$ cat config.mk
export PLATFORM = asap7
export DESIGN_NAME = dmem_seq_ctrl
export DESIGN_NICKNAME = d
export VERILOG_FILES = /design/src/rtl/dmem_pkg.sv /design/src/rtl/dmem_timeout_cnt.sv /design/src/rtl/dmem_seq_ctrl.sv
export SDC_FILE = /design/constraint.sdc
export NUM_CORES = 1
export LEC_CHECK = 0
export BUFFER_PORTS_ARGS = -buffer_cell BUFx2_ASAP7_75t_R
export CORE_ASPECT_RATIO = 0.6
export CORE_UTILIZATION = 45
export CORNER = BC
export CTS_CLUSTER_DIAMETER = 40
export CTS_CLUSTER_SIZE = 40
export DETAILED_ROUTE_END_ITERATION = 12
export PLACE_DENSITY = 0.84
export SLEW_MARGIN = 30
export SYNTH_ARGS = -nofsm -noshare
export SYNTH_HDL_FRONTEND = slang
export SYNTH_SLANG_ARGS = --single-unit
export TNS_END_PERCENT = 5
$ cat constraint.sdc
# times in ps, capacitances in fF
create_clock -name clk -period 280 [get_ports clk]
set_input_delay 42 -clock clk [delete_from_list [all_inputs] [get_ports clk]]
set_output_delay 42 -clock clk [all_outputs]
set_load 10 [all_outputs]
$ cat src/rtl/dmem_pkg.sv
// Shared types and helpers for the data-memory sequencer.
// DMEM_SWP_EN adds the swap states to the state enum.
package dmem_pkg;

  localparam int TIMEOUT_DEF = 15;
  localparam int CNT_W_DEF   = 4;

`ifdef DMEM_SWP_EN
  typedef enum logic [2:0] {IDLE, RD, WR, SWP_RD, SWP_WR, DONE} state_t;
`else
  typedef enum logic [2:0] {IDLE, RD, WR, DONE} state_t;
`endif

  function automatic logic [3:0] be_enc(input logic byte_acc, input logic [1:0] lane);
    be_enc = byte_acc ? (4'b0001 << lane) : 4'b1111;
  endfunction

endpackage

$ cat src/rtl/dmem_timeout_cnt.sv
// Per-phase wait counter; tc flags the cycle whose increment would reach TIMEOUT.
import dmem_pkg::*;

module dmem_timeout_cnt #(
  parameter int CNT_W   = CNT_W_DEF,
  parameter int TIMEOUT = TIMEOUT_DEF
) (
  input  logic clk,
  input  logic rst,
  input  logic clr,
  input  logic en,
  output logic tc
);

  localparam logic [CNT_W-1:0] LAST = CNT_W'(TIMEOUT - 1);

  logic [CNT_W-1:0] cnt;

  always_ff @(posedge clk or posedge rst) begin
    if (rst)
      cnt <= '0;
    else if (clr)
      cnt <= '0;
    else if (en)
      cnt <= cnt + CNT_W'(1);
  end

  assign tc = en && (cnt == LAST);

endmodule

$ cat src/rtl/dmem_seq_ctrl.sv
// MEM-stage sequencer for load/store/swap with per-phase timeout.
// Define DMEM_SWP_EN to build the read-then-write swap sequence.
import dmem_pkg::*;

module dmem_seq_ctrl #(
  parameter int TIMEOUT = TIMEOUT_DEF,
  parameter int CNT_W   = CNT_W_DEF
) (
  input  logic        clk,
  input  logic        rst,
  input  logic        req_valid,
  input  logic        req_ld,
  input  logic        req_st,
  input  logic        req_swp,
  input  logic        req_byte,
  input  logic [31:0] req_addr,
  input  logic [31:0] req_wdata,
  input  logic        mem_ack,
  input  logic [31:0] mem_rdata,
  output logic        mem_rd,
  output logic        mem_wr,
  output logic [31:0] mem_addr,
  output logic [31:0] mem_wdata,
  output logic [3:0]  mem_be,
  output logic        stall,
  output logic [31:0] rdata,
  output logic        done,
  output logic        err
);

  state_t      state, state_nxt;
  logic        err_nxt;
  logic        phase_rd, phase_wr, in_phase;
  logic        tmo, accept;
  logic        byte_q;
  logic [1:0]  lane_q;
  logic        rd_nxt, wr_nxt;

  always_ff @(posedge clk or posedge rst) begin
    if (rst)
      state <= IDLE;
    else
      state <= state_nxt;
  end

  always_comb begin
    state_nxt = state;
    err_nxt   = 1'b0;
    case (state)
      IDLE: begin
        if (req_valid) begin
          if (req_swp) begin
`ifdef DMEM_SWP_EN
            state_nxt = SWP_RD;
`else
            state_nxt = DONE;
            err_nxt   = 1'b1;
`endif
          end else if (req_st) begin
            state_nxt = WR;
          end else if (req_ld) begin
            state_nxt = RD;
          end else begin
            state_nxt = DONE;
          end
        end
      end
      RD, WR: begin
        if (mem_ack) begin
          state_nxt = DONE;
        end else if (tmo) begin
          state_nxt = DONE;
          err_nxt   = 1'b1;
        end
      end
`ifdef DMEM_SWP_EN
      SWP_RD: begin
        if (mem_ack) begin
          state_nxt = SWP_WR;
        end else if (tmo) begin
          state_nxt = DONE;
          err_nxt   = 1'b1;
        end
      end
      SWP_WR: begin
        if (mem_ack) begin
          state_nxt = DONE;
        end else if (tmo) begin
          state_nxt = DONE;
          err_nxt   = 1'b1;
        end
      end
`endif
      DONE:    state_nxt = IDLE;
      default: state_nxt = IDLE;
    endcase
  end

  always_comb begin
    phase_rd = 1'b0;
    phase_wr = 1'b0;
    stall    = 1'b0;
    done     = 1'b0;
    case (state)
      IDLE: stall = req_valid;
      RD: begin
        phase_rd = 1'b1;
        stall    = 1'b1;
      end
      WR: begin
        phase_wr = 1'b1;
        stall    = 1'b1;
      end
`ifdef DMEM_SWP_EN
      SWP_RD: begin
        phase_rd = 1'b1;
        stall    = 1'b1;
      end
      SWP_WR: begin
        phase_wr = 1'b1;
        stall    = 1'b1;
      end
`endif
      DONE:    done = 1'b1;
      default: ;
    endcase
  end

  assign in_phase = phase_rd || phase_wr;
  assign accept   = (state == IDLE) && req_valid;

  // Counter restarts whenever no phase is active or a phase completes.
  dmem_timeout_cnt #(
    .CNT_W   (CNT_W),
    .TIMEOUT (TIMEOUT)
  ) u_tmo (
    .clk (clk),
    .rst (rst),
    .clr (!in_phase || mem_ack),
    .en  (in_phase && !mem_ack),
    .tc  (tmo)
  );

`ifdef DMEM_SWP_EN
  assign rd_nxt = (state_nxt == RD) || (state_nxt == SWP_RD);
  assign wr_nxt = (state_nxt == WR) || (state_nxt == SWP_WR);
`else
  assign rd_nxt = (state_nxt == RD);
  assign wr_nxt = (state_nxt == WR);
`endif

  always_ff @(posedge clk or posedge rst) begin
    if (rst) begin
      mem_rd    <= 1'b0;
      mem_wr    <= 1'b0;
      err       <= 1'b0;
      mem_be    <= '0;
      mem_addr  <= '0;
      mem_wdata <= '0;
      rdata     <= '0;
      byte_q    <= 1'b0;
      lane_q    <= '0;
    end else begin
      mem_rd <= rd_nxt;
      mem_wr <= wr_nxt;
      err    <= err_nxt;
      if (accept) begin
        byte_q    <= req_byte;
        lane_q    <= req_addr[1:0];
        mem_addr  <= {req_addr[31:2], 2'b00};
        mem_wdata <= req_byte ? {4{req_wdata[7:0]}} : req_wdata;
        mem_be    <= be_enc(req_byte, req_addr[1:0]);
      end
      if (phase_rd && mem_ack)
        rdata <= byte_q ? {24'd0, mem_rdata[8*lane_q +: 8]} : mem_rdata;
    end
  end

endmodule

Yosys cells after proc, flatten, opt, wreduce, memory -nomap -nowiden
Cells that the tools add are included.
{ "word_totals": {"register_bits": 111, "input_bits": 104, "wordCells": 52} }
{ "classes": {"eq_ne": 6, "n_addsub": 1, "muxes": 21, "shift": 2, "reduce_logical": 11} }
{ "op_table": {"columns": ["op", "count"], "rows": [
  ["32-bit 2-to-1 mux", 2],
  ["32-bit by 6-bit indexed part select with 8-bit output", 1],
  ["4-bit 2-to-1 mux", 3],
  ["3-bit by 2-bit equality test with 1-bit output, second input constant", 3],
  ["3-bit 2-to-1 mux", 3],
  ["1-bit 2-to-1 mux", 7],
  ["3-bit by 1-bit equality test with 1-bit output, second input constant", 2],
  ["2-bit 2-to-1 mux", 3],
  ["3-bit case mux with 2 select lines", 1],
  ["4-bit by 1-bit adder with 4-bit output, second input constant", 1],
  ["4-bit equality test, second input constant", 1],
  ["1-bit logical AND", 4],
  ["1-bit case mux with 2 select lines", 2],
  ["1-bit by 2-bit left shift with 4-bit output, first input constant", 1],
  ["3-bit logical NOT", 1],
  ["1-bit logical NOT", 2],
  ["1-bit logical OR", 2],
  ["2-bit nonzero test", 1],
  ["2-bit OR reduction", 1]
]} }

Depth between registers and ports, before layout
Gate-level depths: netlist of run 1.
{ "depth": {"depth_word": 9, "mapped_depth": 6, "mapped_depth_nobuf": 4} }

Hierarchy
Synthesis of run 1 repeated with hierarchy kept, for this count alone.
{ "unflattened": {"hier_cells": 593, "hier_area_um2": 81.502} }
{ "modules_own_cells": {"columns": ["module", "area_per_inst_um2", "n_inst", "cells_each", "seq_area_each_um2"], "rows": [
  ["dmem_seq_ctrl", 78.120, 1, 568, 40.182],
  ["dmem_timeout_cnt", 3.383, 1, 25, 1.516]
]} }

Worst setup path before layout of run 1
Ideal clock, no wire load.
{ "synth_timing": {"path_kind": "flip-flop to output port", "start": "register state[1]", "end": "output stall", "n_path_buf": 3, "path_slack_ps": 84.4, "stages_incl_launch_ff": 6, "arrival_time_ps": 153.6, "cell_sequence": "DFFASRHQNx1 -> BUFx6f -> NAND3x2 -> BUFx3 -> BUFx3 -> NAND2x1"} }
{ "synth_via": {"elab_chain_cells": 3, "word_cells_on_any_way": 5, "classes_between": "eq/ne (2); mux (1); reduce/logical (2)"} }
{ "synth_lines": {"columns": ["item", "line", "rtl"], "rows": [
  ["start, declared", "dmem_seq_ctrl.sv:31", "state_t state, state_nxt;"],
  ["start signal, assigned", "dmem_seq_ctrl.sv:43", "state <= state_nxt;"],
  ["3-bit by 2-bit equality test with 1-bit output or 3-bit by 1-bit equality test with 1-bit output (tied branches)", "dmem_seq_ctrl.sv:104", "case (state)"],
  ["2-bit OR reduction (no line)", null, null],
  ["1-bit case mux with 2 select lines *", "dmem_seq_ctrl.sv:104", null],
  ["end, declared", "dmem_seq_ctrl.sv:25", "output logic stall,"]
]} }
Every way passes the cells marked *; elsewhere a longest branch is shown, timed or not.

Worst setup path in the final report of run 1
{ "layout_timing": {"start": "register state[0]", "end": "output stall"} }
The elaborated chain is that of the path after synthesis.

==> metrics.txt, run 1 <==
drt pass-1 iters 4; Critical Path Fanout Max 8; Initial Util 45.7%; Synth Warn # 1; clock slew at reported path FFs about 27 ps; final worst-path cycle share 88.6%; Top FF cell, synth DFFASRHQNx1; fin nets 984; Die Span X approximately 19 um; WL final between 1500 and 2000 um; wire length per cell 1.98 um; Pwr Density roughly 37000 mW/mm^2; number of global-route vias before repair 5907; worst reg2reg setup slack 61 ps; commonest cells after routing, fill and taps aside BUFx2 (207), INVx1 (150), DFFASRHQNx1 (110), TIEHIx1 (110), OA211x2 (44); switch share 51.4%; syn avg cell area around 0.14 um^2; ANT nets after route 0; FF-to-FF End mem_be[2]$_DFFE_PP0P_; slew at the pin with the worst max-slew slack 191 ps; Hold Crit Class in -> reg; Setup crit start state[0]$_DFF_PP0_; Logic pwr share 60.1%; Core Box Area ~180 um^2; final-report hold violation count 0; Internal 1.83 mW; post-layout minimum cycle time roughly 250 ps; Reg power frac 30.7%; maxcap violations 0; Mapped Area 80.8 um^2; # DRC 0; io pins 209; number of port buffers 206; die height about 12 um; pin count of the biggest net entering global routing 75; static leakage 50.1 nW; Clock Tree Buf Depth 2; setup tns final 0 ps; clk_skew 4.09 ps; ys async rst share 100%; critical path capture point stall; critical path class reg -> out; Final Max Tran Viols 0; hold path cells 3; RSZ-0062 raised after global routing no; crit path DAT 206 ps; Critical Path RT 238 ps; Resize count post-CTS 0; Achievable Freq 4030 MHz; worst reg-to-reg path cell count 3; synthesized flop and latch total 110; row cnt 38; Worst Setup End Kind primary output; Clk network pwr share 9.3%; Seq. cell area 41.7 um^2; multi-input logic area 28.8 um^2; commonest non-fill, non-tap cell in the layout BUFx2; first-pass GRT wire length 2880 um; Num CTS Buffers 9; Initial DRC Count about 140; switching pwr 1.93 mW; sequential element share of the synthesized area roughly half; Slew headroom between 40% and 50%; Mapped Cells about 580; ratio of cells with drive above 1 in the final layout 41.2%; CTS tree done; Max IR drop VDD 0.0103 V; status finished, final reports clean; worst hold margin approximately 3.2 ps; final setup fails 0; vias per inst 6.56; H-tree levels 3; die area 239 um^2; CP Launch Type flip-flop; GRT overflow 0; via count 6300; Area growth syn-to-layout 26.7%; Distinct cells, synth 29; worst skew pair latency 51 ps; antenna cells 0; DPL Wire Length about 1400 um; worst r2r src state[1]$_DFF_PP0_; global router's overall resource usage ~9.7%; GPL Wtd Cong 0.563; clk root buf BUFx4; CTS Sinks 110; # fillers 941
power groups by stage:
stage	Clock [mW]	Combinational, mW	Sequential, mW
after floorplan	0	1.92	1.14
after global placement	0	2.25	1.17
after detailed placement	0	2.26	1.17
after CTS	0.352	2.27	1.15
after global routing	0.365	2.33	1.17
final	0.348	2.26	1.15
synthesized netlist by cell type, drive strengths merged (2+ instances only):
master     number  area [um^2]
OA21           42         4.29
OR2            39         3.41
AO21           25         2.19
DFFASRHQN     110         41.7
OA211          44         5.13
INV           152         6.66
NOR2            2        0.175
AND3           31         2.95
NAND2          30         2.62
AOI21          36         4.20
OR3            12         1.06
AOI22           8         1.17
BUF            36         3.56
OAI21           4        0.467
AND2            2        0.175
repair_timing:
item | 4_1_cts | 5_1_grt
hold endpoints to repair | 9 | 0
hold buffers | 1 | 0
setup buffers | 0 | 0
state kept, by name, summed over array words and instances, names as in the netlist:
register and flops:
mem_wdata 32, rdata 32, mem_addr 30, mem_be 4
u_tmo.cnt 4, lane_q 2, state 2, byte_q 1
err 1, mem_rd 1, mem_wr 1
metrics by stage:
step	worst slack, ps	utilization, %	total power, mW	cells	cell area (um^2)
2_1_floorplan	35.0	-	3.06	691	85.6
3_3_place_gp	76.0	56.6	3.42	944	100
3_5_place_dp	74.1	56.6	3.44	944	100
4_1_cts	29.2	57.9	3.78	961	102
5_1_grt	23.3	57.9	3.87	961	102
6_report	31.8	57.9	3.76	961	102
routing by layer:
layer / wire (um) / track usage [%] / part of all wire [%] / vias to the layer above
M4: 350 / 6.91 / 18 / 106
M6: 0 / 0 / 0 / 0
M3: 803 / 17.0 / 42 / 519
M7: 0 / 0 / 0 / -
M2: 652 / 21.3 / 34 / 3372
M1: - / - / - / 2303
M5: 92 / 3.16 / 4.8 / 0
worst max-delay path: stages, from the launching register on:
cell and delay [ps]:
DFFASRHQNx1 73, XNOR2x2 42, NAND2x1 11, BUFx2 27
how the worst min path moves through the flow:
stage | startpoint | end | slack, ps
2_1_floorplan | rdata[0]$_DFFE_PP0P_ | rdata[0]$_DFFE_PP0P_ | 37
3_3_place_gp | rdata[5]$_DFFE_PP0P_ | rdata[5]$_DFFE_PP0P_ | 38
3_5_place_dp | rdata[3]$_DFFE_PP0P_ | rdata[3]$_DFFE_PP0P_ | 39
4_1_cts | req_swp | err$_DFF_PP0_ | 1
5_1_grt | req_swp | err$_DFF_PP0_ | 1
6_report | req_swp | err$_DFF_PP0_ | 3
cell families (layout without fill, tap and decap cells):
group,Yosys count,count (layout),synth area share [%]
compound gates,160,160,21.7
simple gates,119,119,13.5
other cells,2,112,0.108
xor+xnor,2,2,0.397
buf+inv,188,382,12.7
flops,110,110,51.6
area by class of cell:
cell class              count  share of cell area, %
well taps                  76                   2.17
flip-flops and latches    110                   40.8
clock buffers              10                   1.13
repair buffers            214                   15.5
inverters                 152                   6.53
clock inverters             6                   1.05
multi-input cells         281                   28.1
tie cells                 112                   4.79
No activity file was read; power rests on OpenSTA's default activity.
==> run 2, diff against run 1 <==
--- a/config.mk
+++ b/config.mk
@@ -7,6 +7,7 @@
 export LEC_CHECK = 0
 export BUFFER_PORTS_ARGS = -buffer_cell BUFx2_ASAP7_75t_R
 export CORE_ASPECT_RATIO = 0.6
+export CORE_MARGIN = 2
 export CORE_UTILIZATION = 45
 export CORNER = BC
 export CTS_CLUSTER_DIAMETER = 40
==> run 2 against run 1 <==
  * Count of clock-buffer cells in the layout grew 2
  * Utilization grew 1.6 points
  * Cell area is essentially flat
  * Sequential power is essentially flat
  * Critical path type unchanged
  * Clock skew shrank 0.95 ps
  * Clock power is essentially flat
  * Worst hold slack gained 0.28 ps
  * Sequential share of layout area is essentially flat
  * Final cell count is the same
  * Largest cell class unchanged
  * Combinational power is essentially flat
  * Register-to-register slack is essentially flat
  * First-iteration DRC count grew 71%
==> metrics.txt, run 2 (same netlist as run 1, synthesis figures left out) <==
Die Span X 21.3 um (+10%); routed wl M3 840 um (+4.6%); critical path class reg -> out; Crit path largest cell delay 73 ps (about the same); vias per inst 6.52 (-0.62%); Num CTS Buffers 9 (unchanged); slew at the pin with the worst max-slew slack 106 ps (-85.8 ps); Area growth syn-to-layout 26.6% (about the same); Core Box Area 172 um^2 (-2.6%); final-report hold violation count 0 (unchanged); status finished, final reports clean; commonest cells after routing, fill and taps aside BUFx2 (207), INVx1 (150), DFFASRHQNx1 (110), TIEHIx1 (110), OA211x2 (44); worst hold margin 3.49 ps (+0.277 ps); commonest non-fill, non-tap cell in the layout BUFx2; Pwr Density 37000 mW/mm^2 (+0.57%); M2 wire length 732 um (+12%); Critical Path RT 238 ps (about the same); ratio of cells with drive above 1 in the final layout 41.4% (+0.13 points); number of port buffers 206 (unchanged); Buf/Inv on CP 1 (unchanged); global router's overall resource usage 8.23% (-1.4 points); clock slew at reported path FFs 23 ps (-3 ps); post-layout minimum cycle time 248 ps (-0.145 ps); Hold Crit Class in -> reg; antenna cells 0 (unchanged); Final Max Tran Viols 0 (unchanged); crit path DAT 206 ps (about the same); Post CTS Setup Buffer Count 0 (unchanged); CP delay by family, top flip-flops; row cnt 37 (-2.6%); final setup fails 0 (unchanged); CP Launch Type flip-flop; io pins 209 (unchanged); Initial Util 46.9% (+1.2 points); Resize count post-CTS 0 (unchanged); Tot Pwr 3.79 mW (+0.55%); die area 306 um^2 (+28%); clk root buf BUFx4; first-pass GRT wire length 3190 um (+11%); Slew headroom 67.0% (+27 points); crit path cell chain XNOR2x2 > NAND2x1 > BUFx2; Achievable Freq 4030 MHz (about the same); GRT overflow 0 (unchanged); number of global-route vias before repair 5637 (-4.6%); RSZ-0062 raised after global routing no; pin count of the biggest net entering global routing 71 (-5.3%); M4 wire len 421 um (+20%); Regs by FF count mem_wdata (32), rdata (32), mem_addr (30); Max IR drop VDD 0.00777 V (-24%); slowest CP cell DFFASRHQNx1; CTS Sinks 110 (unchanged); Critical Path Fanout Max 8 (unchanged); WL final 2120 um (+12%); wire length per cell 2.21 um (+12%); Initial DRC Count 232 (+71%); drt pass-1 iters 4 (unchanged); Worst Setup End Kind primary output; via count 6261 (-0.62%); CTS tree done; maxcap violations 0 (unchanged); DPL Wire Length 1690 um (+18%); # hold bufs at CTS 0 (-1); die height 14.4 um (+16%); fin nets 986 (+0.20%); # DRC 0 (unchanged); GPL Wtd Cong 0.563 (about the same); static leakage 50.3 nW (+0.44%); ANT nets after route 0 (unchanged); H-tree levels 3 (unchanged); worst skew pair latency 50 ps (about the same); final worst-path cycle share 88.6% (about the same); setup tns final 0 ps (unchanged); clk_skew 3.14 ps (-0.945 ps); Clock Tree Buf Depth 2 (unchanged)
[run 2: cell count changes in the layout (fill, tap and decap cells not counted), sizes merged]
cell	before	now
INV	156	155
BUF	224	228
CKINVDC	2	1
[run 2: final cells by class]
class | count | area [um^2]
Timing Repair Buffer | 216 | 16.0
Multi-Input combinational cell | 281 | 28.8
Clock inverter | 4 | 0.627
Tie cell | 112 | 4.90
Sequential cell | 110 | 41.7
Inverter | 152 | 6.68
Fill cell | 978 | 69.8
Tap cell | 74 | 2.16
Clock buffer | 12 | 1.46
[run 2: per-layer routing]
layer | GRT usage (%) | up-vias | share of wire [%]
M1 | - | 2308 | -
M2 | 17.8 | 3317 | 34
M3 | 13.3 | 519 | 40
M4 | 7.07 | 115 | 20
M5 | 3.12 | 2 | 6.1
M6 | 0 | 0 | 0
M7 | 0 | - | 0
[run 2: path summary, 6_finish.rpt]
check	to	slack [ps]	depth (start not counted)	startpoint
setup / recovery	stall	32	3	state[0]$_DFF_PP0_
hold / removal	err$_DFF_PP0_	3	3	req_swp
setup reg to reg	mem_wdata[13]$_DFFE_PP0P_	61	3	state[1]$_DFF_PP0_
hold reg to reg	rdata[1]$_DFFE_PP0P_	39	1	rdata[1]$_DFFE_PP0P_
max in group asynchronous	mem_be[0]$_DFFE_PP0P_	196	3	rst
min in group asynchronous	rdata[11]$_DFFE_PP0P_	4	2	rst
[run 2: per-stage QoR]
step                      utilization, %  setup slack (ps)  std cells  cell area, um^2
after detailed placement            58.2              74.0        945              100
after CTS                           59.4              31.1        961              102
after global placement              58.2              76.5        945              100
final                               59.4              32.0        961              102
after floorplan                        -              35.0        691             85.6
after global routing                59.4              25.9        961              102
[run 2: worst min-delay path, stage by stage]
cell,delay (ps)
BUFx2,11
INVx1,8
OAI21x1,7
[run 2: power by group]
group,switching (mW),leakage [nW],internal [mW]
clock,0.209,1.51,0.143
sequential,0.165,13.0,0.990
combinational,1.56,35.8,0.718
total,1.93,50.3,1.85
==> run 3, diff against run 2 <==
--- a/config.mk
+++ b/config.mk
@@ -5,7 +5,7 @@
 export SDC_FILE = /design/constraint.sdc
 export NUM_CORES = 1
 export LEC_CHECK = 0
-export BUFFER_PORTS_ARGS = -buffer_cell BUFx2_ASAP7_75t_R
+export BUFFER_PORTS_ARGS = -buffer_cell BUFx4_ASAP7_75t_R
 export CORE_ASPECT_RATIO = 0.6
 export CORE_MARGIN = 2
 export CORE_UTILIZATION = 45
==> run 3 against run 2 <==
  * Utilization is 3.3 points higher
  * Clock skew is 0.94 ps higher
  * Die area unchanged
  * Clock power is 11% lower
  * Final cell count shrank 0.10%
  * First-iteration DRC count fell by 37%
  * Total power up 4.2%
  * Register-to-register slack better by 4 ps
  * Global-route usage is essentially flat
  * Count of clock-buffer cells in the layout shrank 3
==> metrics.txt, run 3 (same netlist as run 1, synthesis figures left out) <==
status finished, final reports clean; maxcap violations 0 (unchanged); Worst Setup End Kind primary output; global router's overall resource usage 8.18% (-0.049 points); slew at the pin with the worst max-slew slack 98.2 ps (-7.35 ps); Layout Utilization 62.8% (+3.3 points); M4 wire len 437 um (+3.8%); Area growth syn-to-layout 33.7%; slowest CP cell DFFASRHQNx1; Initial Util 46.9% (unchanged); worst skew pair latency 51 ps (about the same); die height 14.4 um (unchanged); Buf/Inv on CP 1 (unchanged); commonest non-fill, non-tap cell in the layout BUFx4; fin nets 985 (-0.10%); Crit path largest cell delay 73 ps (about the same); antenna cells 0 (unchanged); H-tree levels 3 (unchanged); Final Max Tran Viols 0 (unchanged); Clock Tree Buf Depth 2 (unchanged); final-report hold violation count 0 (unchanged); CP Launch Type flip-flop; Core Box Area 172 um^2 (unchanged); clk root buf BUFx4; ratio of cells with drive above 1 in the final layout 41.3% (-0.066 points); Layout Cells excl Fill 960 (-0.10%); Achievable Freq 3960 MHz (-1.8%); clk_skew 4.08 ps (+0.940 ps); GRT overflow 0 (unchanged); CTS Sinks 110 (unchanged); Critical Path RT 238 ps (about the same); via count 6309 (+0.77%); Regs by FF count mem_wdata (32), rdata (32), mem_addr (30); # fillers 925 (-5.4%); static leakage 57.5 nW (+14%); cell count after placement 944 (-0.11%); vias per inst 6.57 (+0.87%); Die Span X 21.3 um (unchanged); clock slew at reported path FFs 23 ps (about the same); row cnt 37 (unchanged); io pins 209 (unchanged); wire length per cell 2.21 um (+0.10%); GPL Wtd Cong 0.578 (+2.5%); number of global-route vias before repair 5748 (+2.0%); final setup fails 0 (unchanged); Hold Crit Class in -> async; commonest cells after routing, fill and taps aside BUFx4 (215), INVx1 (150), DFFASRHQNx1 (110), TIEHIx1 (110), OA211x2 (44); crit path cell chain NAND3x2 > NAND2x1 > BUFx4; Initial DRC Count 146 (-37%); Num CTS Buffers 9 (unchanged); RSZ-0062 raised after global routing no; Post-DP Area 106 um^2 (+6.0%); Slew headroom 69.3% (+2.3 points); number of port buffers 206 (unchanged); Max IR drop VDD 0.00807 V (+3.8%); # DRC 0 (unchanged); Critical Path Fanout Max 15 (+7); pin count of the biggest net entering global routing 71 (unchanged); drt pass-1 iters 4 (unchanged); crit path DAT 211 ps (+5 ps); CP delay by family, top flip-flops; critical path class reg -> out; die area 306 um^2 (unchanged); first-pass GRT wire length 3180 um (-0.25%); Pwr Density 36500 mW/mm^2 (-1.3%); # hold bufs at CTS 0 (unchanged); WL final 2120 um (unchanged); setup tns final 0 ps (unchanged); design area 108 um^2 (+5.6%); final worst-path cycle share 90.2% (+1.6 points); ANT nets after route 0 (unchanged); DPL Wire Length 1700 um (+0.72%); Resize count post-CTS 0 (unchanged); routed wl M3 826 um (-1.7%); M2 wire length 719 um (-1.8%); Post CTS Setup Buffer Count 0 (unchanged); CTS tree done; post-layout minimum cycle time 253 ps (+4.54 ps)
run 3: worst paths after layout:
kind                            depth (start not counted)                  from  slack, ps                   endpoint
worst max-delay path                                    3    state[0]$_DFF_PP0_         27                      stall
worst min-delay path                                    2                   rst          8      rdata[16]$_DFFE_PP0P_
min in group clk                                        3               req_swp          8              err$_DFF_PP0_
max in group asynchronous                               3                   rst        198  mem_wdata[30]$_DFFE_PP0P_
worst max register to register                          5    state[1]$_DFF_PP0_         65       rdata[1]$_DFFE_PP0P_
worst min register to register                          1  rdata[4]$_DFFE_PP0P_         39       rdata[4]$_DFFE_PP0P_
run 3: layout make-up:
class | instances | area [um^2] | share of cell area (%)
Inverter | 152 | 6.68 | 6.18
Tap cell | 74 | 2.16 | 2.00
Clock inverter | 7 | 0.846 | 0.783
Timing Repair Buffer | 215 | 22.0 | 20.4
Multi-Input combinational cell | 281 | 28.8 | 26.6
Sequential cell | 110 | 41.7 | 38.6
Clock buffer | 9 | 0.919 | 0.850
Tie cell | 112 | 4.90 | 4.54
run 3: worst register-to-register path, stage by stage, from the launching register on:
cell         delay [ps]
DFFASRHQNx1          72
INVx1                17
OR3x2                52
BUFx6f               38
AOI21x1              20
AOI22x1              11
run 3: per-stage QoR:
stage,worst slack [ps],hold slack [ps],power [mW]
after floorplan,35.0,37.2,3.06
after global placement,77.1,38.2,3.65
after detailed placement,74.0,38.5,3.66
after CTS,24.6,6.84,3.96
after global routing,15.8,6.04,4.06
final,27.4,7.94,3.94
run 3: report_power, final:
| group | leakage, nW | switching, mW | internal, mW |
|---|---|---|---|
| registers | 13.0 | 0.171 | 0.991 |
| logic | 43.3 | 1.56 | 0.914 |
| clock network | 1.21 | 0.214 | 0.0977 |
| total | 57.5 | 1.94 | 2.00 |
run 3: per-layer routing:
| layer | track usage (%) | part of all wire (%) | up-vias |
|---|---|---|---|
| M1 | - | - | 2305 |
| M2 | 17.0 | 34 | 3363 |
| M3 | 12.9 | 39 | 517 |
| M4 | 7.88 | 21 | 122 |
| M5 | 3.35 | 6.4 | 2 |
| M6 | 0.194 | 0.28 | 0 |
| M7 | 0 | 0 | - |
